$ cat src/rtl/rf_wr_decoder.sv
// rtl/rf_wr_decoder.sv - multi-port register-file write-enable decoder with collision hold
//
// Purpose:
//   Decodes NPORTS binary write addresses into registered one-hot write
//   enables for the register file. Register 0 is hardwired zero, so its
//   writes produce no enable. When two ports target the same non-zero
//   register in one cycle, the lower-index port issues and the others are
//   parked in a per-port hold entry. The hold entries are then drained over
//   the following cycles while wr_ready_o stalls new requests.
//
// Ports:
//   clk            rising-edge clock
//   rst            synchronous active-high reset
//   wr_valid_i     per-port write request
//   wr_addr_i      packed per-port addresses, port p at [p*ADDR_W +: ADDR_W]
//   wr_ready_o     global accept; a port is taken when valid & ready
//   we_onehot_o    registered per-port one-hot enables, port p at [p*NREG +: NREG]
//   we_any_o       registered OR of all per-port enables
//   conflict_o     one-cycle pulse after an accepted set produced a loser
//   conflict_cnt_o saturating count of conflict events
module rf_wr_decoder #(
   parameter int ADDR_W    = 5,
   parameter int NREG      = 1 << ADDR_W,
   parameter int NPORTS    = 2,
   parameter bit ZERO_MASK = 1'b1,
   parameter int CNT_W     = 8
) (
   input  logic                     clk,
   input  logic                     rst,
   input  logic [NPORTS-1:0]        wr_valid_i,
   input  logic [NPORTS*ADDR_W-1:0] wr_addr_i,
   output logic                     wr_ready_o,
   output logic [NPORTS*NREG-1:0]   we_onehot_o,
   output logic [NREG-1:0]          we_any_o,
   output logic                     conflict_o,
   output logic [CNT_W-1:0]         conflict_cnt_o
);

   // Per-port hold entries for requests that lost arbitration.
   logic [NPORTS-1:0] hold_v;
   logic [ADDR_W-1:0] hold_a [NPORTS];

   logic                   draining;
   logic [NPORTS-1:0]      cand_v;
   logic [ADDR_W-1:0]      cand_a [NPORTS];
   logic [NPORTS-1:0]      blocked;
   logic [NPORTS-1:0]      issue;
   logic [NPORTS-1:0]      lose;
   logic [NPORTS*NREG-1:0] onehot_d;
   logic [NREG-1:0]        any_d;
   logic                   conflict_d;

   assign draining   = |hold_v;
   // New requests are only taken when nothing is parked in the hold.
   assign wr_ready_o = ~rst & ~draining;

   // Candidate selection: the hold entries when draining, else accepted inputs.
   always_comb begin
      cand_v = '0;
      for (int p = 0; p < NPORTS; p++) begin
         cand_a[p] = '0;
         if (draining) begin
            cand_v[p] = hold_v[p];
            cand_a[p] = hold_a[p];
         end else begin
            cand_v[p] = wr_valid_i[p] & wr_ready_o;
            cand_a[p] = wr_addr_i[p*ADDR_W +: ADDR_W];
         end
      end
   end

   // A port is blocked by any lower-index candidate on the same non-zero
   // address; address 0 never collides since it writes nothing.
   always_comb begin
      blocked = '0;
      for (int p = 0; p < NPORTS; p++) begin
         for (int q = 0; q < NPORTS; q++) begin
            if (q < p && cand_v[q] && cand_v[p] &&
                cand_a[q] == cand_a[p] && cand_a[p] != '0) begin
               blocked[p] = 1'b1;
            end
         end
      end
   end

   assign issue      = cand_v & ~blocked;
   assign lose       = cand_v & blocked;
   // Only collisions among freshly accepted requests count as events.
   assign conflict_d = ~draining & (|lose);

   always_comb begin
      onehot_d = '0;
      any_d    = '0;
      for (int p = 0; p < NPORTS; p++) begin
         if (issue[p] && !(ZERO_MASK && cand_a[p] == '0)) begin
            onehot_d[p*NREG +: NREG] = NREG'(1) << cand_a[p];
         end
         any_d = any_d | onehot_d[p*NREG +: NREG];
      end
   end

   always_ff @(posedge clk) begin
      if (rst) begin
         we_onehot_o    <= '0;
         we_any_o       <= '0;
         conflict_o     <= 1'b0;
         conflict_cnt_o <= '0;
         hold_v         <= '0;
         for (int p = 0; p < NPORTS; p++) begin
            hold_a[p] <= '0;
         end
      end else begin
         we_onehot_o <= onehot_d;
         we_any_o    <= any_d;
         conflict_o  <= conflict_d;
         if (conflict_d && conflict_cnt_o != {CNT_W{1'b1}}) begin
            conflict_cnt_o <= conflict_cnt_o + 1'b1;
         end
         // Winners leave the hold, losers (new or re-collided) stay parked.
         hold_v <= lose;
         for (int p = 0; p < NPORTS; p++) begin
            if (lose[p]) begin
               hold_a[p] <= cand_a[p];
            end
         end
      end
   end

endmodule

$ cat config.mk
export PLATFORM = asap7
export DESIGN_NAME = rf_wr_decoder
export DESIGN_NICKNAME = d
export VERILOG_FILES = /design/src/rtl/rf_wr_decoder.sv
export SDC_FILE = /design/constraint.sdc
export NUM_CORES = 1
export LEC_CHECK = 0
export BUFFER_PORTS_ARGS = -buffer_cell BUFx4_ASAP7_75t_R
export CELL_PAD_IN_SITES_DETAIL_PLACEMENT = 0
export CELL_PAD_IN_SITES_GLOBAL_PLACEMENT = 1
export CORE_UTILIZATION = 45
export CORNER = TC
export DETAILED_ROUTE_END_ITERATION = 6
export GPL_TIMING_DRIVEN = 1
export PLACE_DENSITY = 0.86
export SLEW_MARGIN = 25
export SYNTH_ARGS = -nofsm -noshare
export SYNTH_HDL_FRONTEND = slang
export SYNTH_SLANG_ARGS = --single-unit
export TNS_END_PERCENT = 50
$ cat constraint.sdc
# times in ps, capacitances in fF
create_clock -name clk -period 578 [get_ports clk]
set_clock_uncertainty 10 [all_clocks]
set_input_delay 28.9 -clock clk [delete_from_list [all_inputs] [get_ports clk]]
set_output_delay 28.9 -clock clk [all_outputs]
set_load 1 [all_outputs]
$ cat asap7_excerpts/config.mk
# From asap7/config.mk (excerpt)
# A value set with ?= is a default, which the design's own settings replace.
export DONT_USE_CELLS          = *x1p*_ASAP7* *xp*_ASAP7*
export DONT_USE_CELLS          += SDF* ICG*
export MIN_ROUTING_LAYER       ?= M2
export MIN_CLK_ROUTING_LAYER   ?= M4
export MAX_ROUTING_LAYER       ?= M7
$ cat asap7_excerpts/tech.lef
# From asap7/lef/asap7_tech_1x_201209.lef (excerpt)
LAYER M1
  TYPE ROUTING ;
  DIRECTION VERTICAL ;
  PITCH 0.036 ;
  WIDTH 0.018 ;
END M1
LAYER M2
  TYPE ROUTING ;
  DIRECTION HORIZONTAL ;
  WIDTH 0.018 ;
  PITCH 0.045 0.036 ;
END M2
LAYER M3
  TYPE ROUTING ;
  DIRECTION VERTICAL ;
  PITCH 0.036 ;
  WIDTH 0.018 ;
END M3
LAYER M4
  TYPE ROUTING ;
  DIRECTION HORIZONTAL ;
  PITCH 0.048 ;
  WIDTH 0.024 ;
END M4
LAYER M5
  TYPE ROUTING ;
  DIRECTION VERTICAL ;
  PITCH 0.048 ;
  WIDTH 0.024 ;
END M5
LAYER M6
  TYPE ROUTING ;
  DIRECTION HORIZONTAL ;
  PITCH 0.064 ;
  WIDTH 0.032 ;
END M6
LAYER M7
  TYPE ROUTING ;
  DIRECTION VERTICAL ;
  PITCH 0.064 ;
  WIDTH 0.032 ;
  TYPE ROUTING ;
  DIRECTION VERTICAL ;
END M7
# From asap7/lef/asap7sc7p5t_28_R_1x_220121a.lef (excerpt)
SITE asap7sc7p5t
  CLASS CORE ;
  SIZE 0.054 BY 0.270 ;
END asap7sc7p5t
$ cat asap7_excerpts/setRC.tcl
# From asap7/setRC.tcl (excerpt)
# Resistance in kohm and capacitance in fF, per um of wire. Final timing uses extracted values instead.
set_layer_rc -layer M2 -resistance 4.62311E-02 -capacitance 1.84542E-01
set_layer_rc -layer M3 -resistance 3.63251E-02 -capacitance 1.53955E-01
set_layer_rc -layer M4 -resistance 2.03083E-02 -capacitance 1.89434E-01
set_layer_rc -layer M5 -resistance 1.93005E-02 -capacitance 1.71593E-01
set_layer_rc -layer M6 -resistance 1.18619E-02 -capacitance 1.76146E-01
set_layer_rc -layer M7 -resistance 1.25311E-02 -capacitance 1.47030E-01
set_wire_rc -signal -resistance 3.23151E-02 -capacitance 1.73323E-01
set_wire_rc -clock -resistance 5.13971E-02 -capacitance 1.44549E-01
$ cat asap7_excerpts/cells.lib
/* An excerpt, not the whole library; the values are those that the flow read. Cells: for some kinds
   of gate, the type with the most total area after synthesis (run 1). Some cells of the worst setup
   path after synthesis (run 1) are included. Some of that path's arcs have their delay table, with
   only the index points near the path's slews and loads. Of an arc's conditions, only those that
   set its delay on the path are kept. Further tables are examples, with their first few index
   points only. All files have the units and conditions of the first. Other cells, attributes and
   tables are omitted. */
/* asap7/lib/NLDM/asap7sc7p5t_AO_RVT_TT_nldm_211120.lib.gz */
library (asap7sc7p5t_AO_RVT_TT_nldm_211120) {
  delay_model : table_lookup;
  capacitive_load_unit (1,ff);
  leakage_power_unit : "1pW";
  time_unit : "1ps";
  voltage_unit : "1V";
  nom_temperature : 25;
  nom_voltage : 0.7;
  operating_conditions (PVT_0P7V_25C) {
    process : 1;
    temperature : 25;
    voltage : 0.7;
  }
  cell (AO21x1_ASAP7_75t_R) {
    area : 0.08748;
    leakage_power () {
      value : 121.333;
    }
    pin (Y) {
      direction : output;
      function : "(A1 * A2) + (B)";
      max_capacitance : 46.08;
    }
    pin (A1) {
      direction : input;
      capacitance : 0.556025;
    }
    pin (A2) {
      direction : input;
      capacitance : 0.57002;
    }
    pin (B) {
      direction : input;
      capacitance : 0.570737;
    }
  }
}
/* asap7/lib/NLDM/asap7sc7p5t_INVBUF_RVT_TT_nldm_220122.lib.gz */
library (asap7sc7p5t_INVBUF_RVT_TT_nldm_211120) {
  lu_table_template (delay_template_7x7_x1) {
    variable_1 : input_net_transition;
    variable_2 : total_output_net_capacitance;
  }
  cell (BUFx4f_ASAP7_75t_R) {
    area : 0.11664;
    pin (Y) {
      direction : output;
      function : "A";
      max_capacitance : 184.32;
      timing () {
        related_pin : "A";
        timing_sense : positive_unate;
        timing_type : combinational;
        cell_fall (delay_template_7x7_x1) {
          index_1 ("20, 40");
          index_2 ("2.88, 5.76");
          values ( \
            "22.941, 25.9408", \
            "29.1482, 32.2832" \
          );
        }
      }
    }
    pin (A) {
      direction : input;
      capacitance : 1.00419;
    }
  }
  cell (INVx1_ASAP7_75t_R) {
    area : 0.04374;
    leakage_power () {
      value : 51.1588;
    }
    pin (Y) {
      direction : output;
      function : "!A";
      max_capacitance : 46.08;
    }
    pin (A) {
      direction : input;
      capacitance : 0.619928;
    }
  }
}
/* asap7/lib/NLDM/asap7sc7p5t_OA_RVT_TT_nldm_211120.lib.gz */
library (asap7sc7p5t_OA_RVT_TT_nldm_211120) {
  lu_table_template (delay_template_7x7_x1) {
    variable_1 : input_net_transition;
    variable_2 : total_output_net_capacitance;
  }
  cell (OAI22x1_ASAP7_75t_R) {
    area : 0.1458;
    pin (Y) {
      direction : output;
      function : "(!A1 * !A2) + (!B1 * !B2)";
      max_capacitance : 46.08;
      timing () {
        related_pin : "B2";
        timing_sense : negative_unate;
        timing_type : combinational;
        when : "(A1 * !A2 * !B1)";
        cell_fall (delay_template_7x7_x1) {
          index_1 ("10, 20");
          index_2 ("0.72, 1.44, 2.88, 5.76");
          values ( \
            "10.4802, 12.64, 16.8167, 25.0844", \
            "12.4964, 14.8902, 19.199, 27.4984" \
          );
        }
      }
    }
    pin (A1) {
      direction : input;
      capacitance : 1.07027;
    }
    pin (A2) {
      direction : input;
      capacitance : 1.2082;
    }
    pin (B1) {
      direction : input;
      capacitance : 0.978748;
    }
    pin (B2) {
      direction : input;
      capacitance : 1.12179;
    }
  }
}
/* asap7/lib/NLDM/asap7sc7p5t_SEQ_RVT_TT_nldm_220123.lib */
library (asap7sc7p5t_SEQ_RVT_TT_nldm_220123) {
  power_lut_template (passive_power_template_7x1) {
    variable_1 : input_transition_time;
  }
  cell (DFFHQNx1_ASAP7_75t_R) {
    area : 0.2916;
    leakage_power () {
      value : 229.737;
    }
    pin (QN) {
      direction : output;
      function : "IQN";
      max_capacitance : 46.08;
    }
    pin (CLK) {
      direction : input;
      capacitance : 0.474736;
      internal_power () {
        when : "(!D * !QN)";
        fall_power (passive_power_template_7x1) {
          index_1 ("5, 10, 20");
          values ( \
            "0.573837, 0.570405, 0.564506" \
          );
        }
      }
    }
    pin (D) {
      direction : input;
      capacitance : 0.558822;
    }
    ff (IQN,IQNN) {
      clocked_on : "CLK";
      next_state : "!D";
    }
  }
}
/* asap7/lib/NLDM/asap7sc7p5t_SIMPLE_RVT_TT_nldm_211120.lib.gz */
library (asap7sc7p5t_SIMPLE_RVT_TT_nldm_211120) {
  lu_table_template (delay_template_7x7_x1) {
    variable_1 : input_net_transition;
    variable_2 : total_output_net_capacitance;
  }
  cell (AND2x2_ASAP7_75t_R) {
    area : 0.08748;
    leakage_power () {
      value : 149.786;
    }
    pin (Y) {
      direction : output;
      function : "(A * B)";
      max_capacitance : 92.16;
    }
    pin (A) {
      direction : input;
      capacitance : 0.483326;
    }
    pin (B) {
      direction : input;
      capacitance : 0.526322;
    }
  }
  cell (AND4x1_ASAP7_75t_R) {
    area : 0.10206;
    pin (Y) {
      direction : output;
      function : "(A * B * C * D)";
      max_capacitance : 46.08;
      timing () {
        related_pin : "B";
        timing_sense : positive_unate;
        timing_type : combinational;
        cell_rise (delay_template_7x7_x1) {
          index_1 ("20, 40");
          index_2 ("0.72, 1.44, 2.88");
          values ( \
            "31.2459, 35.3909, 42.3627", \
            "35.6354, 39.8292, 46.6872" \
          );
        }
      }
    }
    pin (A) {
      direction : input;
      capacitance : 0.59462;
    }
    pin (B) {
      direction : input;
      capacitance : 0.552521;
    }
    pin (C) {
      direction : input;
      capacitance : 0.549304;
    }
    pin (D) {
      direction : input;
      capacitance : 0.567779;
    }
  }
  cell (NAND2x1_ASAP7_75t_R) {
    area : 0.08748;
    pin (Y) {
      direction : output;
      function : "(!A) + (!B)";
      max_capacitance : 46.08;
      timing () {
        related_pin : "A";
        timing_sense : negative_unate;
        timing_type : combinational;
        cell_rise (delay_template_7x7_x1) {
          index_1 ("10, 20");
          index_2 ("2.88, 5.76");
          values ( \
            "20.9162, 32.3863", \
            "24.5881, 36.0576" \
          );
        }
      }
    }
    pin (A) {
      direction : input;
      capacitance : 0.990183;
    }
    pin (B) {
      direction : input;
      capacitance : 0.990331;
    }
  }
  cell (OR2x2_ASAP7_75t_R) {
    area : 0.08748;
    leakage_power () {
      value : 150.186;
    }
    pin (Y) {
      direction : output;
      function : "(A) + (B)";
      max_capacitance : 92.16;
    }
    pin (A) {
      direction : input;
      capacitance : 0.506717;
    }
    pin (B) {
      direction : input;
      capacitance : 0.520764;
    }
  }
}
# == The excerpt's cells in the synthesized netlist (run 1) ==
# synth_cell_usage
cell,count,area_um2
DFFHQNx1,112,32.659
INVx1,114,4.986
AND2x2,54,4.724
OR2x2,21,1.837
AO21x1,17,1.487
NAND2x1,9,0.787
OAI22x1,4,0.583
AND4x1,2,0.204
BUFx4f,1,0.117
types not in the excerpt (25),139,14.420
all cells,473,61.805

# == Cell delays on the worst setup path before layout (run 1) ==
# Ideal clock, no wire load.
# synth_path_start
kind,register -> register
launch_clk_at_ps,0.0
# synth_arcs
cell,arc,edges,input_slew_ps,fanout,load_cap_fF,arc_delay_ps,out_arrival_ps
DFFHQNx1,CLK to QN,rise to fall,0.0,6,4.16,62.7,62.7
BUFx6f,A to Y,fall to fall,43.0,10,9.67,32.9,95.6
NAND2x1,A to Y,fall to rise,16.7,4,3.27,24.9,120.6
AND4x1,B to Y,rise to rise,36.1,1,1.12,37.1,157.7
OAI22x1,B2 to Y,rise to fall,18.6,3,2.72,18.4,176.1
OR3x2,A to Y,fall to fall,25.2,6,4.50,45.8,221.9
BUFx4f,A to Y,fall to fall,25.0,10,5.63,27.4,249.3
OR3x1,A to Y,fall to fall,14.4,1,0.91,29.0,278.3
AOI211x1,A2 to Y,fall to rise,13.2,1,0.56,14.1,292.4
# synth_capture
t_arrival_ps,292.4
t_required_ps,547.5
path_slack_ps,255.1

==> results of run 1 <==
[cell usage in the layout (no fill, tap or decap), types with 5 or more instances in the layout]
cell type	Yosys	layout
BUFx4	0	125
AND3x1	41	41
DFFHQNx1	112	112
AND3x2	14	14
OR3x1	10	10
OR2x2	21	21
AO32x1	7	7
AO21x1	17	17
BUFx2	10	8
NAND2x1	9	9
INVx1	114	114
OA21x2	5	5
NOR2x1	17	17
AND2x2	54	54
[power by group]
| part | internal, mW | switching [mW] | total (mW) |
|---|---|---|---|
| clock network | 0.0622 | 0.0753 | 0.138 |
| registers | 0.230 | 0.000519 | 0.230 |
| logic | 0.0121 | 0.0135 | 0.0256 |
| total | 0.304 | 0.0893 | 0.393 |
[cell type report]
| type | count | area share (%) |
|---|---|---|
| sequential | 112 | 41.9 |
| multi-input combinational | 229 | 29.0 |
| timing repair buffer | 125 | 16.0 |
| inverter | 115 | 6.48 |
| tap | 86 | 3.21 |
| clock buffer | 13 | 2.30 |
| clock inverter | 3 | 0.916 |
| tie | 3 | 0.168 |
[synth_stat cells, drive strengths merged, types with 4 or more instances]
cell | instances | area share (%)
AND2 | 54 | 7.6
AND3 | 55 | 8.1
AO21 | 17 | 2.4
AO31 | 4 | 1.5
AO32 | 7 | 1.3
BUF | 16 | 2.3
DFFHQN | 112 | 53
INV | 115 | 8.2
NAND2 | 9 | 1.3
NOR2 | 18 | 2.6
OA21 | 5 | 0.83
OAI22 | 4 | 0.94
OR2 | 21 | 3.0
OR3 | 11 | 1.6
OR4 | 4 | 0.66
XOR2 | 4 | 1.0
[per-layer routing]
layer | wire (um) | up-vias | global-route usage [%]
M5 | 54 | 0 | 3.43
M4 | 93 | 69 | 2.27
M1 | - | 1691 | -
M3 | 551 | 234 | 15.4
M2 | 494 | 2033 | 17.8
M7 | 0 | - | 0
M6 | 0 | 0 | 0
[cell families (layout without fill, tap and decap cells)]
group	Yosys count	after routing	synth area share, %
DFF	112	112	52.8
buffers and inverters	131	256	10.5
and+or+nand+nor	176	176	25.7
AOI/OAI and AO/OA	47	47	9.41
xor gates and xnor gates	6	6	1.56
other	1	3	0.0708
[tightest hold or removal path, cell delays in order]
cell	delay, ps
BUFx2	15
BUFx4	31
AND3x1	21
[registers in the layout, summed over array words and instances, names as in the netlist]
name and flops:
conflict_cnt_o 8, conflict_o 1, hold_a 10, we_any_o 31
we_onehot_o 62
[stage by stage]
stage / hold WS [ps] / cell area, um^2 / total power [mW] / instances / util (%)
floorplan: 27.2 / 61.9 / 0.258 / 475 / -
global placement: 45.1 / 74.9 / 0.265 / 662 / 55.3
finish: 4.37 / 78.0 / 0.393 / 686 / 57.6
CTS: 1.06 / 78.0 / 0.395 / 686 / 57.6
global route: 1.49 / 78.0 / 0.402 / 686 / 57.6
detailed placement: 45.5 / 74.9 / 0.265 / 662 / 55.3
[worst min-delay path by stage]
stage | startpoint | to | slack (ps)
floorplan | wr_addr_i[9] | hold_a[0][9] | 27
global placement | hold_a[0][1] | hold_a[0][1] | 45
detailed placement | hold_a[0][1] | hold_a[0][1] | 45
CTS | wr_addr_i[3] | we_onehot_o[15] | 1
global route | wr_addr_i[5] | hold_a[0][5] | 1
finish | wr_addr_i[3] | we_onehot_o[15] | 4
==> key figures, run 1 <==
Power
  – PwrDens: 5040 nW/um^2
  – VDD IR max: 0.00228 V
  – Leak Pwr: 82.3 nW

Global route
  – Total grt overflow: 0
  – Vias in the first global route: 3839
  – Global-route wire length before repair: 1890 um
  – Total Routing Usage GR: 7.95%
  – Largest net degree at the start of global routing: 43

Synth
  – Syn Area/Cell: 0.131 um^2
  – Ys async rst share: 0%
  – Ys flop type: DFFHQNx1
  – Synthesized cell area: 61.8 um^2
  – Sequential share of the synthesized area: 52.8%
  – Yosys reg bits: 112
  – Yosys warning count: 1
  – Post-Syn Instances: 473
  – Cell variety after synth: 34

Timing
  – RSZ-0062 raised after global routing: no
  – Setup violators final: 0
  – Tcrit/Tclk final: 76.8%
  – Post-route minimum period: 444 ps
  – Slew Limit Headroom: 52.9%
  – Final setup margin: 134 ps
  – Hold violation total from the final report: 0
  – Setup TNS: 0 ps
  – Fmax: 2250 MHz
  – Slew Viols, Final: 0
  – Least-Margin Pin Slew: 151 ps

Worst setup path
  – Worst r2r dst: we_any_o[12]
  – Startpoint types: register
  – CP Data Required Time: 633 ps
  – CP Buf/Inv Count: 1
  – Arr. time, crit path: 499 ps
  – Worst R2R Start: conflict_o
  – Setup crit start: conflict_o
  – Crit path capture type: register
  – Crit-path max cell delay: 99 ps
  – WP depth: 7
  – Cell family with most CP delay: simple AND/OR/NAND/NOR gates
  – WS Path Type: register to register
  – CP cell instances: BUFx3 > AND2x2 > OR4x1 > AO21x1 > OR3x2 > AND2x2 > AO21x1
  – R2R setup slack: 134 ps
  – CP max FO: 42
  – Slowest-stage cell, CP: DFFHQNx1
  – CP endpoint: we_any_o[12]
  – Worst reg2reg path depth: 7

Route
  – Final antenna-violating net count: 0
  – DRC viols: 0
  – DRT Wirelength: 1190 um
  – Vias: 4027
  – Drt pass-1 iters: 4
  – Via/cell ratio: 5.87
  – Per-cell routed wire length: 1.74 um
  – Initial DRC Count: 80

Clocking
  – CTS tree: done
  – Skew-Pair Late Insertion Delay: 68 ps
  – Clock transition at the registers of the reported paths: 31 ps
  – H-tree depth: 3
  – CTS Root Cell: BUFx4
  – TritonCTS buffer count: 9
  – Hold buffers post-CTS: 8
  – Deepest clock path buffer count: 2
  – Num Clock Sinks: 112
  – Number of gates resized after cts: 0
  – # Post-CTS Setup Buffers: 0

Floorplanning
  – Core Box Area: 135 um^2
  – IO Pins: 120
  – Die Span X: 13.7 um
  – Rows: 43
  – Overall die area: 188 um^2
  – Initial core utilization: 45.6%
  – Die Y: 13.7 um

Placed design
  – Count of port buffers added during placement: 116
  – Detail Placement HPWL: 941 um
  – Post-place setup slack: 147 ps
  – Gpl congestion: 0.544

Status
  – Outcome: finished, final reports clean

Cells and area
  – Register Area: 32.7 um^2
  – Fraction of layout cells with a size suffix above 1: 41.8%
  – # fillers: 714
  – Final Net Count: 609
  – Syn-to-layout area delta: 26.2%
  – Ant diodes: 0
  – Multi-input gate area: 22.6 um^2

Run
  – Max-cap violation count: 0

Min path
  – Hold path depth: 3
  – Min-delay worst type: input port to register
Power figures use the tool's default switching activity.
==> run 2: changes to the inputs <==
ABC_AREA = 1   (was unset)
CORE_UTILIZATION = 42   (was 45)
PLACE_DENSITY = 0.81   (was 0.86)
clock period = 440 ps   (was 578 ps; I/O delays follow)
==> key figures, run 2 <==
Placed design
  – Count of port buffers added during placement: 116
  – Post-place setup slack: 39.5 ps
  – Detail Placement HPWL: 1070 um
  – Inst Count DP: 726
  – Gpl congestion: 0.552
  – Post-DP Area: 81.0 um^2

Cells and area
  – Max FFs per register: 62
  – Finished Layout Cells: 747
  – Syn-to-layout area delta: 24.6%
  – Post-route cell area: 84.1 um^2
  – Fraction of layout cells with a size suffix above 1: 28.7%
  – Final Net Count: 664
  – Most frequent cells in the layout: INVx1 (149), BUFx4 (125), DFFHQNx1 (112), OAI21x1 (46), NOR2x1 (45)
  – Most flop-heavy register: we_onehot_o
  – Post-layout util: 53.6%
  – Regs by FF count: we_onehot_o x62, we_any_o x31, hold_a x10
  – # fillers: 838
  – Ant diodes: 0
  – Most common cell after layout, fill and taps aside: INVx1

Clocking
  – Deepest clock path buffer count: 2
  – H-tree depth: 3
  – Skew-Pair Late Insertion Delay: 67 ps
  – Clock transition at the registers of the reported paths: 29 ps
  – CTS Root Cell: BUFx4
  – Num Clock Sinks: 112
  – TritonCTS buffer count: 9
  – CTS tree: done

Worst setup path
  – CP cell instances: BUFx3 > INVx3 > NAND2x1 > NAND2x2 > NOR2x2 > NAND2x2 > NOR2x2 > INVx1 > NAND2x1 > AOI21x1 > NAND2x2 > BUFx3 > OAI21x1
  – Worst R2R Start: conflict_o
  – Crit path capture type: register
  – CP Data Required Time: 483 ps
  – Crit-path max cell delay: 57 ps
  – Worst r2r dst: we_any_o[17]
  – Startpoint types: register
  – Cell family with most CP delay: simple AND/OR/NAND/NOR gates
  – Worst reg2reg path depth: 13
  – Arr. time, crit path: 450 ps
  – R2R setup slack: 33 ps
  – CP Buf/Inv Count: 4
  – WS Path Type: register to register
  – Most used cell, CP: NAND2x2
  – CP max FO: 18
  – Slowest-stage cell, CP: DFFHQNx1

Synth
  – Cell variety after synth: 29
  – Ys flop type: DFFHQNx1
  – Syn Area/Cell: 0.128 um^2
  – Yosys warning count: 1
  – Sequential share of the synthesized area: 48.4%
  – Most frequent cell after synthesis: INVx1
  – Cell taking the most area after synthesis: DFFHQNx1
  – Synthesized cell area: 67.5 um^2
  – Leading cell types by count after synthesis: INVx1 (149), DFFHQNx1 (112), OAI21x1 (46), NOR2x1 (45), AND3x1 (35)
  – Ys async rst share: 0%
  – Synth top area share: 48.4%
  – Post-Syn Instances: 527
  – Yosys reg bits: 112
  – Main area contributors after synthesis: DFFHQNx1 (48%), INVx1 (9.7%), OAI21x1 (7.9%)

Min path
  – WHS Endpoint: hold_a[0][5]
  – Hold_sp: wr_addr_i[5]
  – Hold path depth: 4
  – Min-delay worst type: input port to register

Global route
  – Total Routing Usage GR: 7.69%
  – Global-route wire length before repair: 2080 um
  – Total grt overflow: 0
  – Vias in the first global route: 4216
  – Largest net degree at the start of global routing: 23

Timing
  – Slew Limit Headroom: 56.0%
  – Post-route minimum period: 407 ps
  – Fmax: 2460 MHz
  – Final setup margin: 33.2 ps
  – Tcrit/Tclk final: 92.5%
  – RSZ-0062 raised after global routing: no
  – Least-Margin Pin Slew: 141 ps
  – Slew Viols, Final: 0
  – Setup violators final: 0
  – Setup TNS: 0 ps
  – Worst hold slack: 6.77 ps
  – Hold violation total from the final report: 0

Route
  – DRC viols: 0
  – Vias: 4320
  – Via/cell ratio: 5.78
  – Per-cell routed wire length: 1.75 um
  – Initial DRC Count: 73
  – DRT Wirelength: 1310 um
  – Drt pass-1 iters: 4
  – Final antenna-violating net count: 0

Power
  – Total chip power: 552 uW
  – VDD IR max: 0.00200 V
  – Leak Pwr: 83.0 nW
  – PwrDens: 6570 nW/um^2

Run
  – Max-cap violation count: 0

Floorplanning
  – Rows: 46
  – Die Span X: 14.7 um
  – Overall die area: 215 um^2
  – Core Box Area: 157 um^2
  – Die Y: 14.7 um
  – Initial core utilization: 43.0%
  – IO Pins: 120

Status
  – Outcome: finished, final reports clean
## run 2: cell types whose count changed after synthesis, sizes merged, moves of 6 or more
cell   before  now
NAND2       9   29
OR2        21    0
OR3        11    5
XOR2        4   11
AND2       54    9
AOI21       0   11
NOR2       18   59
INV       115  151
AO32        7    0
OAI21       2   46
AND3       55   35
NAND3       0   10
AO21       17    2
## run 2: layout make-up
cell class | instances | area, um^2 | area share [%]
Sequential cell | 112 | 32.7 | 38.8
Multi-Input combinational cell | 243 | 26.2 | 31.2
Timing Repair Buffer | 130 | 13.0 | 15.5
Inverter | 151 | 6.65 | 7.91
Tap cell | 92 | 2.68 | 3.19
Clock buffer | 14 | 2.27 | 2.70
Clock inverter | 2 | 0.437 | 0.520
Tie cell | 3 | 0.131 | 0.156
## run 2: cell families after synthesis
logic type	synth area share (%)
flip-flops	48.4
XOR/XNOR	2.61
AO/OA/AOI/OAI	11.8
buffers and inverters	12.7
other	0.0648
AND/OR/NAND/NOR	24.4
## run 2: timing repair
| action | CTS | global route |
|---|---|---|
| gates resized for setup | 0 | 0 |
| hold endpoints to repair | 15 | 0 |
| hold buffers | 5 | 0 |
| setup buffers | 0 | 0 |
| setup endpoints to repair | 0 | 0 |
## run 2: power by group
group	internal (mW)	switching (mW)	leakage, nW
Clock	0.107	0.0996	3.48
Combinational	0.0160	0.0279	55.0
Sequential	0.301	0.000636	24.5
## run 2: worst max-delay path by stage
stage	end	cells after the start	slack (ps)	from
floorplan	we_any_o[29]	12	98	conflict_o
global placement	we_any_o[17]	13	45	conflict_o
detailed placement	we_any_o[17]	13	40	conflict_o
CTS	we_any_o[17]	13	37	conflict_o
global route	we_any_o[17]	13	15	conflict_o
finish	we_any_o[17]	13	33	conflict_o
## run 2: worst register-to-register path: stages, from the launching register on
cell      delay, ps
DFFHQNx1         57
BUFx3            43
INVx3            21
NAND2x1          16
NAND2x2          30
NOR2x2           21
NAND2x2          24
NOR2x2           18
INVx1            17
NAND2x1          13
AOI21x1          23
NAND2x2          33
BUFx3            48
OAI21x1          20
## run 2: layer usage
metal | wire length (um) | track usage, %
M2 | 523 | 17.3
M7 | 0 | 0
M6 | 0 | 0
M3 | 617 | 14.6
M5 | 49 | 2.56
M4 | 115 | 3.11
